[src/rtl/min_max_pkg.sv]
// Shared types and the LED bar decoder for the min/max ramp display.
package min_max_pkg;

  typedef enum logic [1:0] {
    COM_NORMAL = 2'b00,
    COM_LINEAR = 2'b01,
    COM_OFF    = 2'b10,
    COM_ON     = 2'b11
  } com_t;

  typedef enum logic [1:0] {
    IDLE      = 2'b00,
    RAMP_UP   = 2'b01,
    RAMP_DOWN = 2'b10
  } state_t;

  virtual class bar_c #(parameter int VALSIZE = 4);
    localparam int NLEDS = 2**VALSIZE;

    // Indices are widened by one bit so cur_v+1 never wraps into the bar.
    static function logic [NLEDS-1:0] bar_leds(input com_t com,
                                               input logic [VALSIZE-1:0] min_v,
                                               input logic [VALSIZE-1:0] max_v,
                                               input logic [VALSIZE-1:0] cur_v,
                                               input logic osc);
      logic [NLEDS-1:0] leds;
      logic [VALSIZE:0] idx;
      logic [VALSIZE:0] blink_lo;
      leds = '0;
      if (({1'b0, cur_v} + {{VALSIZE{1'b0}}, 1'b1}) > {1'b0, min_v}) begin
        blink_lo = {1'b0, cur_v} + {{VALSIZE{1'b0}}, 1'b1};
      end else begin
        blink_lo = {1'b0, min_v};
      end
      for (int i = 0; i < NLEDS; i++) begin
        idx = (VALSIZE+1)'(i);
        case (com)
          COM_NORMAL: begin
            if (idx >= {1'b0, min_v} && idx <= {1'b0, cur_v}) begin
              leds[i] = 1'b1;
            end else if (idx >= blink_lo && idx <= {1'b0, max_v}) begin
              leds[i] = osc;
            end else begin
              leds[i] = 1'b0;
            end
          end
          COM_LINEAR: leds[i] = (idx <= {1'b0, cur_v});
          COM_OFF:    leds[i] = 1'b0;
          COM_ON:     leds[i] = 1'b1;
          default:    leds[i] = 1'b0;
        endcase
      end
      return leds;
    endfunction
  endclass

endpackage

[src/rtl/min_max_osc_div.sv]
// Free-running blink oscillator: osc toggles every BLINK_DIV clock cycles.
module min_max_osc_div #(
  parameter int BLINK_DIV = 8
) (
  input  logic clk_i,
  input  logic rst_i,
  output logic osc_o
);

  localparam int CW = (BLINK_DIV > 1) ? $clog2(BLINK_DIV) : 1;
  localparam logic [CW-1:0] TERM = CW'(BLINK_DIV - 1);

  logic [CW-1:0] cnt_r;
  logic          osc_r;

  // Half-period counter and oscillator flip-flop.
  always_ff @(posedge clk_i or posedge rst_i) begin
    if (rst_i) begin
      cnt_r <= '0;
      osc_r <= 1'b0;
    end else if (cnt_r == TERM) begin
      cnt_r <= '0;
      osc_r <= ~osc_r;
    end else begin
      cnt_r <= cnt_r + 1'b1;
    end
  end

  assign osc_o = osc_r;

endmodule

[src/rtl/min_max_ramp_display.sv]
// Min/max LED bar with a ramped displayed value and blinking above-value zone.
// Build option MIN_MAX_EXT_OSC_EN: blink source comes from osc_i instead of the divider.
module min_max_ramp_display
  import min_max_pkg::*;
#(
  parameter int VALSIZE   = 4,
  parameter int STEP_DIV  = 4,
  parameter int BLINK_DIV = 8
) (
  input  logic                    clk_i,
  input  logic                    rst_i,
`ifdef MIN_MAX_EXT_OSC_EN
  input  logic                    osc_i,
`endif
  input  logic                    load_i,
  input  logic [1:0]              com_i,
  input  logic [VALSIZE-1:0]      min_i,
  input  logic [VALSIZE-1:0]      max_i,
  input  logic [VALSIZE-1:0]      val_i,
  output logic [2**VALSIZE-1:0]   leds_o,
  output logic                    busy_o,
  output logic                    err_o
);

  localparam int SW = (STEP_DIV > 1) ? $clog2(STEP_DIV) : 1;
  localparam logic [SW-1:0] STEP_TERM = SW'(STEP_DIV - 1);

  com_t                  com_r, com_s;
  logic [VALSIZE-1:0]    min_r, min_s, max_r, max_s, tgt_r, tgt_s, cur_r, cur_s;
  state_t                state_r, state_s;
  logic [SW-1:0]         step_r, step_s;
  logic                  err_r, err_s, busy_r, load_ok_s, osc_s;
  logic [2**VALSIZE-1:0] leds_r, leds_s;

`ifdef MIN_MAX_EXT_OSC_EN
  assign osc_s = osc_i;
`else
  min_max_osc_div #(.BLINK_DIV(BLINK_DIV)) u_osc_div (
    .clk_i (clk_i),
    .rst_i (rst_i),
    .osc_o (osc_s)
  );
`endif

  assign load_ok_s = (min_i <= max_i) && (min_i <= val_i) && (val_i <= max_i);

  // Ramp stepping, with a valid load overriding config, direction and step phase.
  always_comb begin
    com_s   = com_r;
    min_s   = min_r;
    max_s   = max_r;
    tgt_s   = tgt_r;
    cur_s   = cur_r;
    state_s = state_r;
    step_s  = step_r;
    err_s   = err_r;
    case (state_r)
      RAMP_UP, RAMP_DOWN: begin
        if (step_r == STEP_TERM) begin
          step_s = '0;
          cur_s  = (state_r == RAMP_UP) ? (cur_r + 1'b1) : (cur_r - 1'b1);
          if (cur_s == tgt_r) begin
            state_s = IDLE;
          end else begin
            state_s = state_r;
          end
        end else begin
          step_s = step_r + 1'b1;
        end
      end
      default: begin
        state_s = IDLE;
      end
    endcase
    if (load_i) begin
      if (load_ok_s) begin
        com_s  = com_t'(com_i);
        min_s  = min_i;
        max_s  = max_i;
        tgt_s  = val_i;
        cur_s  = cur_r;
        step_s = '0;
        err_s  = 1'b0;
        if (val_i > cur_r) begin
          state_s = RAMP_UP;
        end else if (val_i < cur_r) begin
          state_s = RAMP_DOWN;
        end else begin
          state_s = IDLE;
        end
      end else begin
        err_s = 1'b1;
      end
    end else begin
      err_s = err_r;
    end
  end

  // Bar decode from the current registers; registered one cycle later.
  always_comb begin
    leds_s = bar_c#(VALSIZE)::bar_leds(com_r, min_r, max_r, cur_r, osc_s);
  end

  // Configuration, ramp state and output registers.
  always_ff @(posedge clk_i or posedge rst_i) begin
    if (rst_i) begin
      com_r   <= COM_OFF;
      min_r   <= '0;
      max_r   <= '1;
      tgt_r   <= '0;
      cur_r   <= '0;
      state_r <= IDLE;
      step_r  <= '0;
      err_r   <= 1'b0;
      busy_r  <= 1'b0;
      leds_r  <= '0;
    end else begin
      com_r   <= com_s;
      min_r   <= min_s;
      max_r   <= max_s;
      tgt_r   <= tgt_s;
      cur_r   <= cur_s;
      state_r <= state_s;
      step_r  <= step_s;
      err_r   <= err_s;
      busy_r  <= (state_s != IDLE);
      leds_r  <= leds_s;
    end
  end

  assign leds_o = leds_r;
  assign busy_o = busy_r;
  assign err_o  = err_r;

endmodule

[config.mk]
export PLATFORM = ihp-sg13g2
export DESIGN_NAME = min_max_ramp_display
export DESIGN_NICKNAME = d
export VERILOG_FILES = /design/src/rtl/min_max_pkg.sv /design/src/rtl/min_max_osc_div.sv /design/src/rtl/min_max_ramp_display.sv
export SDC_FILE = /design/constraint.sdc
export NUM_CORES = 1
export LEC_CHECK = 0
export BUFFER_PORTS_ARGS = -buffer_cell sg13g2_buf_1
export CORE_MARGIN = 22
export CORE_UTILIZATION = 50
export DETAILED_ROUTE_END_ITERATION = 7
export PLACE_DENSITY = 0.74
export RECOVER_POWER = 50
export SLEW_MARGIN = 20
export SYNTH_ARGS = -nofsm -noshare
export SYNTH_HDL_FRONTEND = slang
export SYNTH_SLANG_ARGS = --single-unit
[constraint.sdc]
create_clock -name clk_i -period 1.3 [get_ports clk_i]
set_clock_uncertainty 0.1 [all_clocks]
set_input_delay 0.13 -clock clk_i [delete_from_list [all_inputs] [get_ports clk_i]]
set_output_delay 0.13 -clock clk_i [all_outputs]
set_load 0.01 [all_outputs]
==> out/results.txt, run 1 <==
Status: finished with violations
Violated checks: negative setup slack
Final Hold Fails: 0
Die height: 144 um
Synth warn: 1
Cells after Synth: 323
Worst EP arrival: 1.39 ns
Pin count of the biggest net entering global routing: 9
Max cap viols: 0
Syn_area_per_cell: 15.4 um2
Routed WL: 9700 um
Placed wire-length estimate: 7960 um
CTS Buf Count: 9
Sw Share: 30.7%
Leak: 266 nW
Buffer depth of the longest clock path: 2
Crit share post-route: 106%
Root Buffer: buf_4
Final Wtd Congestion: 0.505
FF+latch count, synth: 44
Crit path max fanout: 4
Hold/Removal Path Class: in -> reg
Nets: 466
FMAX: 0.728 GHz
Die ar.: 0.0206 mm2
PwrDens: 927 mW/mm2
Initial drt markers: 112
CP endpoint kind: flip-flop
Sequential area share after synthesis: 43.4%
Fill cells: 520
First-pass GRT wire length: 15200 um
Tap Count: 0
Count of final setup violators: 8
Ant. Diodes: 0
I/O pin count: 35
Fraction of layout cells with a size suffix above 1: 10.4%
Area Growth Syn to Fin: 20.7%
Synth cell types: 35
Net load switching power: 1.71 mW
H-tree depth: 3
Vias in the first global route: 2578
Clock Sinks: 44
CTS tree: built
Per-cell routed wire length: 21.5 um
Internal power: 3.85 mW
Crit path time final: 1.37 ns
Router iterations before antenna repair: 4
Detail Route Antenna Nets: 0
Metal3 wire len: 4240 um
CTS clk-pin slew, worst paths: 0.05 ns
Max-slew violations: 0
Row count: 26
Clock Latency Late Sink: 0.23 ns
Most common cell after layout, fill and taps aside: buf_1
Initial antenna violation count: 0
Worst endpoint required time: 1.32 ns
Kind of critical path: reg -> reg
Max-fanout violation count: 0
Top_reg_cell synth: dfrbpq_1
Comb power frac: 42.4%
Drt drc: 0
Buffers on Ports: 34
R2R setup slack: -0.07 ns
Seq pwr share: 47.6%
Total congestion overflow: 0
Starting utilization of the core area: 50.9%
Worst hold slack: 0.0269 ns
Worst slew margin: 90.6%
DR WL Metal4: 506 um
Syn nets: 340
Post-DR vias/cell: 6.01
Final setup margin: -0.0743 ns
Most frequent cells in the layout: 106 x buf_1, 41 x o21ai_1, 40 x dfrbpq_1, 35 x nand2_1, 21 x nor2_1
Power share of the clock group: 10.0%
Worst setup SP type: flip-flop
Wl on Metal2: 4880 um
Total GRT Usage: 6.66%
RSZ-0062 raised after global routing: yes
Synthesized area: 0.00497 mm2
Core box area: 0.00977 mm2
Overall power: 5.56 mW
IR drop worst, VDD: 0.0107 V
DR vias: 2711
Die Wd: 144 um
Pin slew with the least headroom to its limit: 0.236 ns
-- per-stage QoR --
| stage | util (%) | setup TNS (ns) | area, um2 | std cells | setup WS (ns) |
|---|---|---|---|---|---|
| finish | 61.4 | -0.289 | 6000 | 451 | -0.0743 |
| global route | 61.4 | -0.932 | 6000 | 451 | -0.111 |
| CTS | 61.3 | -0.207 | 5990 | 449 | -0.0505 |
| detailed placement | 58.4 | -1.61 | 5700 | 428 | -0.0902 |
| global placement | 58.4 | -0.219 | 5700 | 428 | -0.0365 |
| floorplan | - | -0.00372 | 4980 | 323 | -0.00186 |
-- flip-flops by register name, summed over array words and instances, names as in the netlist --
name             cells
leds_o              16
max_r                4
err_o                1
com_r                2
min_r                4
u_osc_div.cnt_r      3
tgt_r                4
busy_o               1
u_osc_div.osc_o      1
state_r              2
step_r               2
cur_r                4
-- cells in the mapped netlist, types with 2 or more instances --
cell	count	share of area (%)
nand3_1	11	2.0
a221oi_1	6	1.8
a21o_1	6	1.5
xor2_1	3	0.88
o21ai_1	41	7.5
inv_1	15	1.6
a22oi_1	7	1.5
or2_1	7	1.3
nor2b_2	2	0.51
a21oi_1	17	3.1
nand2_1	36	5.3
and2_1	5	0.91
xnor2_1	14	4.1
nand2b_1	19	3.5
nor2_1	21	3.1
dfrbpq_1	44	43
nor3_1	8	1.5
nor4_2	2	0.88
buf_1	7	1.0
buf_4	3	0.88
nor4_1	3	0.66
buf_8	3	1.4
mux2_1	13	4.7
nand3b_1	2	0.51
buf_2	3	0.55
nor2b_1	13	2.4
nand4_1	4	0.88
-- what timing repair did --
item / in CTS / in global routing
setup buffers: 2 / 2
gates resized for setup: 4 / 9
hold buffers: 6 / 0
endpoints found under the hold margin: 6 / 0
gates cloned: 0 / 0
setup endpoints to repair: 10 / 11
pin swaps: 2 / 4
-- power groups by stage --
stage,Clock [mW],Sequential (mW),Combinational (mW)
2_1_floorplan,0,2.69,1.56
3_3_place_gp,0,2.66,2.22
3_5_place_dp,0,2.66,2.26
4_1_cts,0.569,2.65,2.30
5_1_grt,0.619,2.69,2.56
6_report,0.555,2.65,2.36
-- area by class of cell --
| type | instances | area, um2 | area share (%) |
|---|---|---|---|
| Clock buffer | 9 | 131 | 2.18 |
| Clock inverter | 4 | 21.8 | 0.363 |
| Timing Repair Buffer | 132 | 1080 | 18.1 |
| Inverter | 15 | 83.5 | 1.39 |
| Multi-Input combinational cell | 247 | 2520 | 42.0 |
| Sequential cell | 44 | 2160 | 36.0 |
-- layer usage --
layer / vias to the layer above / share of wire [%] / global-route usage [%]
Metal2: 1206 / 50 / 16.8
Metal1: 1399 / - / -
Metal3: 98 / 44 / 10.6
Metal4: 8 / 5.2 / 0
Metal5: - / 0.74 / 0
-- cell families after synthesis --
group,after synthesis,synth area share (%)
simple gates,140,25.1
compound gates,77,15.4
buf+inv,32,6.43
mux,13,4.75
flops,44,43.4
xor+xnor,17,4.97
-- path summary, 6_finish.rpt --
check	startpoint	to	cells after the start
max in group asynchronous	rst_i	cur_r[3]	4
max reg2reg	min_r[2]	leds_o[13]	7
min reg2reg	u_osc_div.cnt_r[0]	u_osc_div.cnt_r[0]	1
min	min_i[3]	min_r[3]	3
max	min_r[2]	leds_o[13]	7
min in group asynchronous	rst_i	leds_o[14]	2
-- critical path, cell delays in order, from the launching register on --
cell	delay (ns)
dfrbpq_2	0.19
nor2b_2	0.13
o21ai_1	0.11
a221oi_1	0.17
buf_2	0.14
mux2_1	0.19
a21o_1	0.13
a21o_1	0.11
(Power assumes the default switching activity.)
==> run 2, diff against run 1 <==
Settings changed: CORE_UTILIZATION 50 to 53, PLACE_DENSITY 0.74 to 0.82.
==> out/results.txt, run 2 (same netlist as run 1, synthesis figures left out) <==
Status: finished with violations
Violated checks: negative setup slack
Most frequent cells in the layout: 112 x buf_1, 41 x o21ai_1, 40 x dfrbpq_1, 36 x nand2_1, 20 x nor2_1
Starting utilization of the core area: 54.5% (+3.6 points)
Drt drc: 0 (unchanged)
Fraction of layout cells with a size suffix above 1: 10.5% (+0.11 points)
Pin slew with the least headroom to its limit: 0.209 ns (-0.0269 ns)
Total congestion overflow: 0 (unchanged)
PwrDens: 935 mW/mm2 (+0.82%)
Worst endpoint required time: 1.32 ns (about the same)
Worst EP arrival: 1.37 ns (-0.02 ns)
Leak: 222 nW (-17%)
Vias in the first global route: 2608 (+1.2%)
Final Wtd Congestion: 0.528 (+4.6%)
Slowest library cell on the worst path: dfrbpq_2
Row count: 25 (-3.8%)
Die ar.: 0.0198 mm2 (-3.9%)
Detail Route Antenna Nets: 0 (unchanged)
Nets: 471 (+1.1%)
Root Buffer: buf_4
RSZ-0062 raised after global routing: yes
Critical Path Stages: 9 (+2)
Initial antenna violation count: 0 (unchanged)
Post-DR vias/cell: 6.09 (+1.2%)
Clock Latency Late Sink: 0.23 ns (about the same)
Total GRT Usage: 7.01% (+0.34 points)
Worst setup SP type: flip-flop
Buffers on Ports: 34 (unchanged)
Per-cell routed wire length: 22.0 um (+2.3%)
Top delay family on crit path: compound AO/OA/AOI/OAI gates
Routed WL: 10000 um (+3.5%)
Hold/Removal Path Class: in -> reg
I/O pin count: 35 (unchanged)
Tap Count: 0 (unchanged)
CTS clk-pin slew, worst paths: 0.04 ns (about the same)
Crit path cell chain: buf_1 -> nand2b_1 -> o21ai_1 -> a221oi_1 -> buf_2 -> buf_1 -> mux2_1 -> a21oi_2 -> a21o_1
DR vias: 2775 (+2.4%)
Die height: 141 um (-2.0%)
CTS tree: built
H-tree depth: 3 (unchanged)
IR drop worst, VDD: 0.00652 V (-39%)
Crit path max fanout: 4 (unchanged)
Most common cell after layout, fill and taps aside: buf_1
CTS Buf Count: 9 (unchanged)
Initial drt markers: 185 (+65%)
Buffer depth of the longest clock path: 2 (unchanged)
Max-fanout violation count: 0 (unchanged)
Clock Sinks: 44 (unchanged)
Crit path time final: 1.35 ns (-0.0224 ns)
CP most frequent cell: buf_1
Final setup margin: -0.0520 ns (+0.0224 ns)
Overall power: 5.70 mW (+2.4%)
Setup TNS: -0.193 ns (+0.0955 ns)
Area Growth Syn to Fin: 22.6%
CP Buf/Inv Count: 3 (+2)
Kind of critical path: reg -> reg
Max-slew violations: 0 (unchanged)
Core box area: 0.00912 mm2 (-6.6%)
Placed wire-length estimate: 8010 um (+0.60%)
CP endpoint kind: flip-flop
Worst R2R Path Depth: 9 (+2)
Router iterations before antenna repair: 5 (+1)
Max cap viols: 0 (unchanged)
Max FFs per register: 16 (unchanged)
Worst slew margin: 91.7% (+1.1 points)
Count of final setup violators: 6 (-2)
Fill cells: 460 (-12%)
Post-Route Utilization: 66.8% (+5.4 points)
Max incr delay on CP: 0.19 ns (about the same)
Final Hold Fails: 0 (unchanged)
WHS Path Cells: 3 (unchanged)
Pin count of the biggest net entering global routing: 9 (unchanged)
First-pass GRT wire length: 15600 um (+2.8%)
Ant. Diodes: 0 (unchanged)
FMAX: 0.740 GHz (+1.7%)
Crit share post-route: 104% (-1.7 points)
Die Wd: 141 um (-2.0%)
## run 2: cell count changes in the layout (fill, tap and decap cells not counted)
cell / change
buf_2: -4
nor2_2: +1
buf_8: +3
nor4_2: +1
a21oi_2: +1
nor2_1: -1
buf_1: +6
nor4_1: -1
nand2_1: +1
a21oi_1: -1
nand2_2: -1
## run 2: worst register-to-register path, delay by kind of cell, from the launching register on
family          cells  stage delay, ns
flops               1            0.19
mux                 1            0.17
compound gates      4            0.39
buf+inv             3            0.30
simple gates        1            0.08
## run 2: path summary, 6_finish.rpt
check	to	from	slack [ns]
min in group asynchronous	leds_o[14]	rst_i	0.15
setup / recovery	leds_o[12]	min_r[2]	-0.05
max in group asynchronous	step_r[0]	rst_i	0.42
setup reg to reg	leds_o[12]	min_r[2]	-0.05
hold / removal	err_o	load_i	0.02
hold reg to reg	u_osc_div.cnt_r[1]	u_osc_div.cnt_r[1]	0.19
## run 2: cell type report
| cell class | instances | area, um2 | share of cell area (%) |
|---|---|---|---|
| Inverter | 15 | 83.5 | 1.37 |
| Clock buffer | 9 | 131 | 2.14 |
| Clock inverter | 4 | 21.8 | 0.357 |
| Sequential cell | 44 | 2160 | 35.5 |
| Timing Repair Buffer | 137 | 1160 | 19.1 |
| Multi-Input combinational cell | 247 | 2530 | 41.6 |
## run 2: where the power goes
part	internal (mW)	switching (mW)
Combinational	1.20	1.30
Clock	0.263	0.293
Sequential	2.48	0.165
## run 2: stage by stage
stage | hold slack, ns | setup WS [ns] | cells | instance area (um2)
2_1_floorplan | 0.111 | -0.00186 | 323 | 4980
3_3_place_gp | 0.168 | -0.0226 | 428 | 5730
3_5_place_dp | 0.181 | -0.114 | 428 | 5730
4_1_cts | 0.00341 | -0.0217 | 450 | 6020
5_1_grt | 0.0200 | -0.0879 | 456 | 6090
6_report | 0.0179 | -0.0520 | 456 | 6090
## run 2: what timing repair did
item | CTS | global route
setup endpoints to repair | 10 | 15
setup buffers | 3 | 6
pin swaps | 3 | 8
gates resized for setup | 5 | 12
hold endpoints to repair | 6 | 0
hold buffers | 6 | 0
## run 2: routing by layer
| metal | wire, um | track usage, % | vias up |
|---|---|---|---|
| Metal5 | 0 | 0 | - |
| Metal2 | 5030 | 18.1 | 1232 |
| Metal4 | 773 | 0.285 | 0 |
| Metal1 | - | - | 1415 |
| Metal3 | 4230 | 10.6 | 128 |
==> run 3, diff against run 2 <==
Settings changed: CORE_UTILIZATION 53 to 25, PLACE_DENSITY 0.82 to 0.46.
==> out/results.txt, run 3 (same netlist as run 1, synthesis figures left out) <==
Starting utilization of the core area: 25.3% (-29 points)
Internal power: 4.26 mW (+8.1%)
Worst slew margin: 90.9% (-0.75 points)
Violated checks: negative setup slack
Clock Latency Late Sink: 0.18 ns (-0.05 ns)
RSZ-0062 raised after global routing: yes
Worst r2r dst: leds_o[12]
Drt drc: 0 (unchanged)
Vias in the first global route: 2781 (+6.6%)
Die ar.: 0.0342 mm2 (+73%)
Max incr delay on CP: 0.21 ns (+0.02 ns)
R2R setup slack: -0.03 ns (+0.02 ns)
Die height: 185 um (+31%)
Initial antenna violation count: 0 (unchanged)
Final setup margin: -0.0274 ns (+0.0246 ns)
Placed wire-length estimate: 9410 um (+17%)
Max-slew violations: 0 (unchanged)
Metal3 wire len: 5100 um (+20%)
Power share of the clock group: 14.9% (+5.1 points)
DR vias: 2730 (-1.6%)
Max-fanout violation count: 0 (unchanged)
Crit path max fanout: 4 (unchanged)
Worst setup SP type: flip-flop
Buffer depth of the longest clock path: 2 (unchanged)
Clock Sinks: 44 (unchanged)
Post-DR vias/cell: 5.91 (-2.9%)
Hold/Removal Path Class: in -> reg
Fill cells: 1353 (+190%)
Buffers on Ports: 34 (unchanged)
Die Wd: 185 um (+31%)
CTS clk-pin slew, worst paths: 0.03 ns (about the same)
Tap Count: 0 (unchanged)
Ant. Diodes: 0 (unchanged)
Pin slew with the least headroom to its limit: 0.228 ns (+0.0189 ns)
FMAX: 0.753 GHz (+1.9%)
Hold Crit Start: com_i[1]
Detail Route Antenna Nets: 0 (unchanged)
Status: finished with violations
Crit share post-route: 102% (-1.9 points)
DR WL Metal4: 413 um (-47%)
Final Hold Fails: 0 (unchanged)
Area Growth Syn to Fin: 25.8%
Sw Share: 30.3% (-0.46 points)
WHS Path Cells: 2 (-1)
CP endpoint kind: flip-flop
Pin count of the biggest net entering global routing: 9 (unchanged)
Count of final setup violators: 5 (-1)
Kind of critical path: reg -> reg
Worst endpoint required time: 1.26 ns (-0.06 ns)
Comb power frac: 41.6% (-2.1 points)
Worst hold slack: 0.0132 ns (-0.00470 ns)
Max cap viols: 0 (unchanged)
Total congestion overflow: 0 (unchanged)
Final Wtd Congestion: 0.502 (-5.1%)
Initial drt markers: 117 (-37%)
Row count: 37 (+48%)
Router iterations before antenna repair: 4 (-1)
Post-Place Cell Area: 0.00586 mm2 (+2.3%)
Wl on Metal2: 5970 um (+19%)
Crit path time final: 1.33 ns (-0.0246 ns)
Worst r2r src: cur_r[1]
Total GRT Usage: 4.76% (-2.2 points)
PwrDens: 978 mW/mm2 (+4.7%)
Worst EP arrival: 1.29 ns (-0.08 ns)
Leak: 862 nW (+290%)
CTS tree: built
Seq pwr share: 43.5% (-3.0 points)
Worst R2R Path Depth: 8 (-1)
Routed WL: 11500 um (+14%)
I/O pin count: 35 (unchanged)
H-tree depth: 3 (unchanged)
Core box area: 0.0197 mm2 (+120%)
Fraction of layout cells with a size suffix above 1: 11.9% (+1.4 points)
Slowest library cell on the worst path: dfrbpq_2
Max FFs per register: 16 (unchanged)
Nets: 474 (+0.64%)
Post-route cell area: 0.00625 mm2 (+2.6%)
CP most frequent cell: a21o_1
Root Buffer: buf_8
Most common cell after layout, fill and taps aside: buf_1
Post-Route Utilization: 31.8% (-35 points)
First-pass GRT wire length: 18200 um (+16%)
CP Buf/Inv Count: 2 (-1)
Top delay family on crit path: compound AO/OA/AOI/OAI gates
Most frequent cells in the layout: 122 x buf_1, 41 x o21ai_1, 38 x dfrbpq_1, 36 x nand2_1, 20 x nor2_1
Hold Crit Endpoint: com_r[1]
CTS Buf Count: 9 (unchanged)
Crit path cell chain: buf_8 -> nand2_2 -> o21ai_1 -> a221oi_1 -> buf_2 -> mux2_1 -> a21o_1 -> a21o_1
Net load switching power: 1.86 mW (+5.8%)
Per-cell routed wire length: 24.9 um (+13%)
IR drop worst, VDD: 0.00557 V (-15%)
-- run 3: metal layers --
metal / share of wire, % / up-vias / track usage, %
Metal5: 0 / - / 0
Metal1: - / 1419 / -
Metal2: 52 / 1251 / 12.0
Metal4: 3.6 / 0 / 0.106
Metal3: 44 / 60 / 7.44
-- run 3: worst max-delay path by stage --
| stage | from | end | depth (start not counted) |
|---|---|---|---|
| 2_1_floorplan | cur_r[2] | leds_o[12] | 8 |
| 3_3_place_gp | val_i[0] | cur_r[1] | 8 |
| 3_5_place_dp | val_i[0] | cur_r[1] | 8 |
| 4_1_cts | min_r[2] | leds_o[12] | 7 |
| 5_1_grt | min_r[2] | leds_o[13] | 7 |
| 6_report | cur_r[1] | leds_o[12] | 8 |
-- run 3: through the flow --
step	setup WS (ns)	power [mW]	setup TNS (ns)	cells
after floorplan	-0.00186	4.26	-0.00372	323
after global placement	-0.167	5.10	-1.40	438
after detailed placement	-0.179	5.12	-2.05	438
after CTS	-0.0278	6.13	-0.121	458
after global routing	-0.111	6.54	-0.868	462
final	-0.0274	6.12	-0.104	462
-- run 3: power by group through the flow --
stage	Combinational [mW]	Clock, mW	Sequential, mW
after floorplan	1.56	0	2.69
after global placement	2.44	0	2.67
after detailed placement	2.45	0	2.67
after CTS	2.52	0.943	2.66
after global routing	2.82	1.01	2.71
final	2.54	0.911	2.66
-- run 3: what timing repair did --
item                       4_1_cts  5_1_grt
pin swaps                        1       13
setup endpoints to repair       10       17
hold buffers                     0        0
setup buffers                    4        6
resized for setup                7       14
-- run 3: layout make-up --
class / count / area, um2 / area share, %
clock inverter: 4 / 21.8 / 0.348
multi-input combinational: 247 / 2550 / 40.8
sequential: 44 / 2170 / 34.6
clock buffer: 12 / 234 / 3.74
timing repair buffer: 140 / 1200 / 19.1
inverter: 15 / 83.5 / 1.33
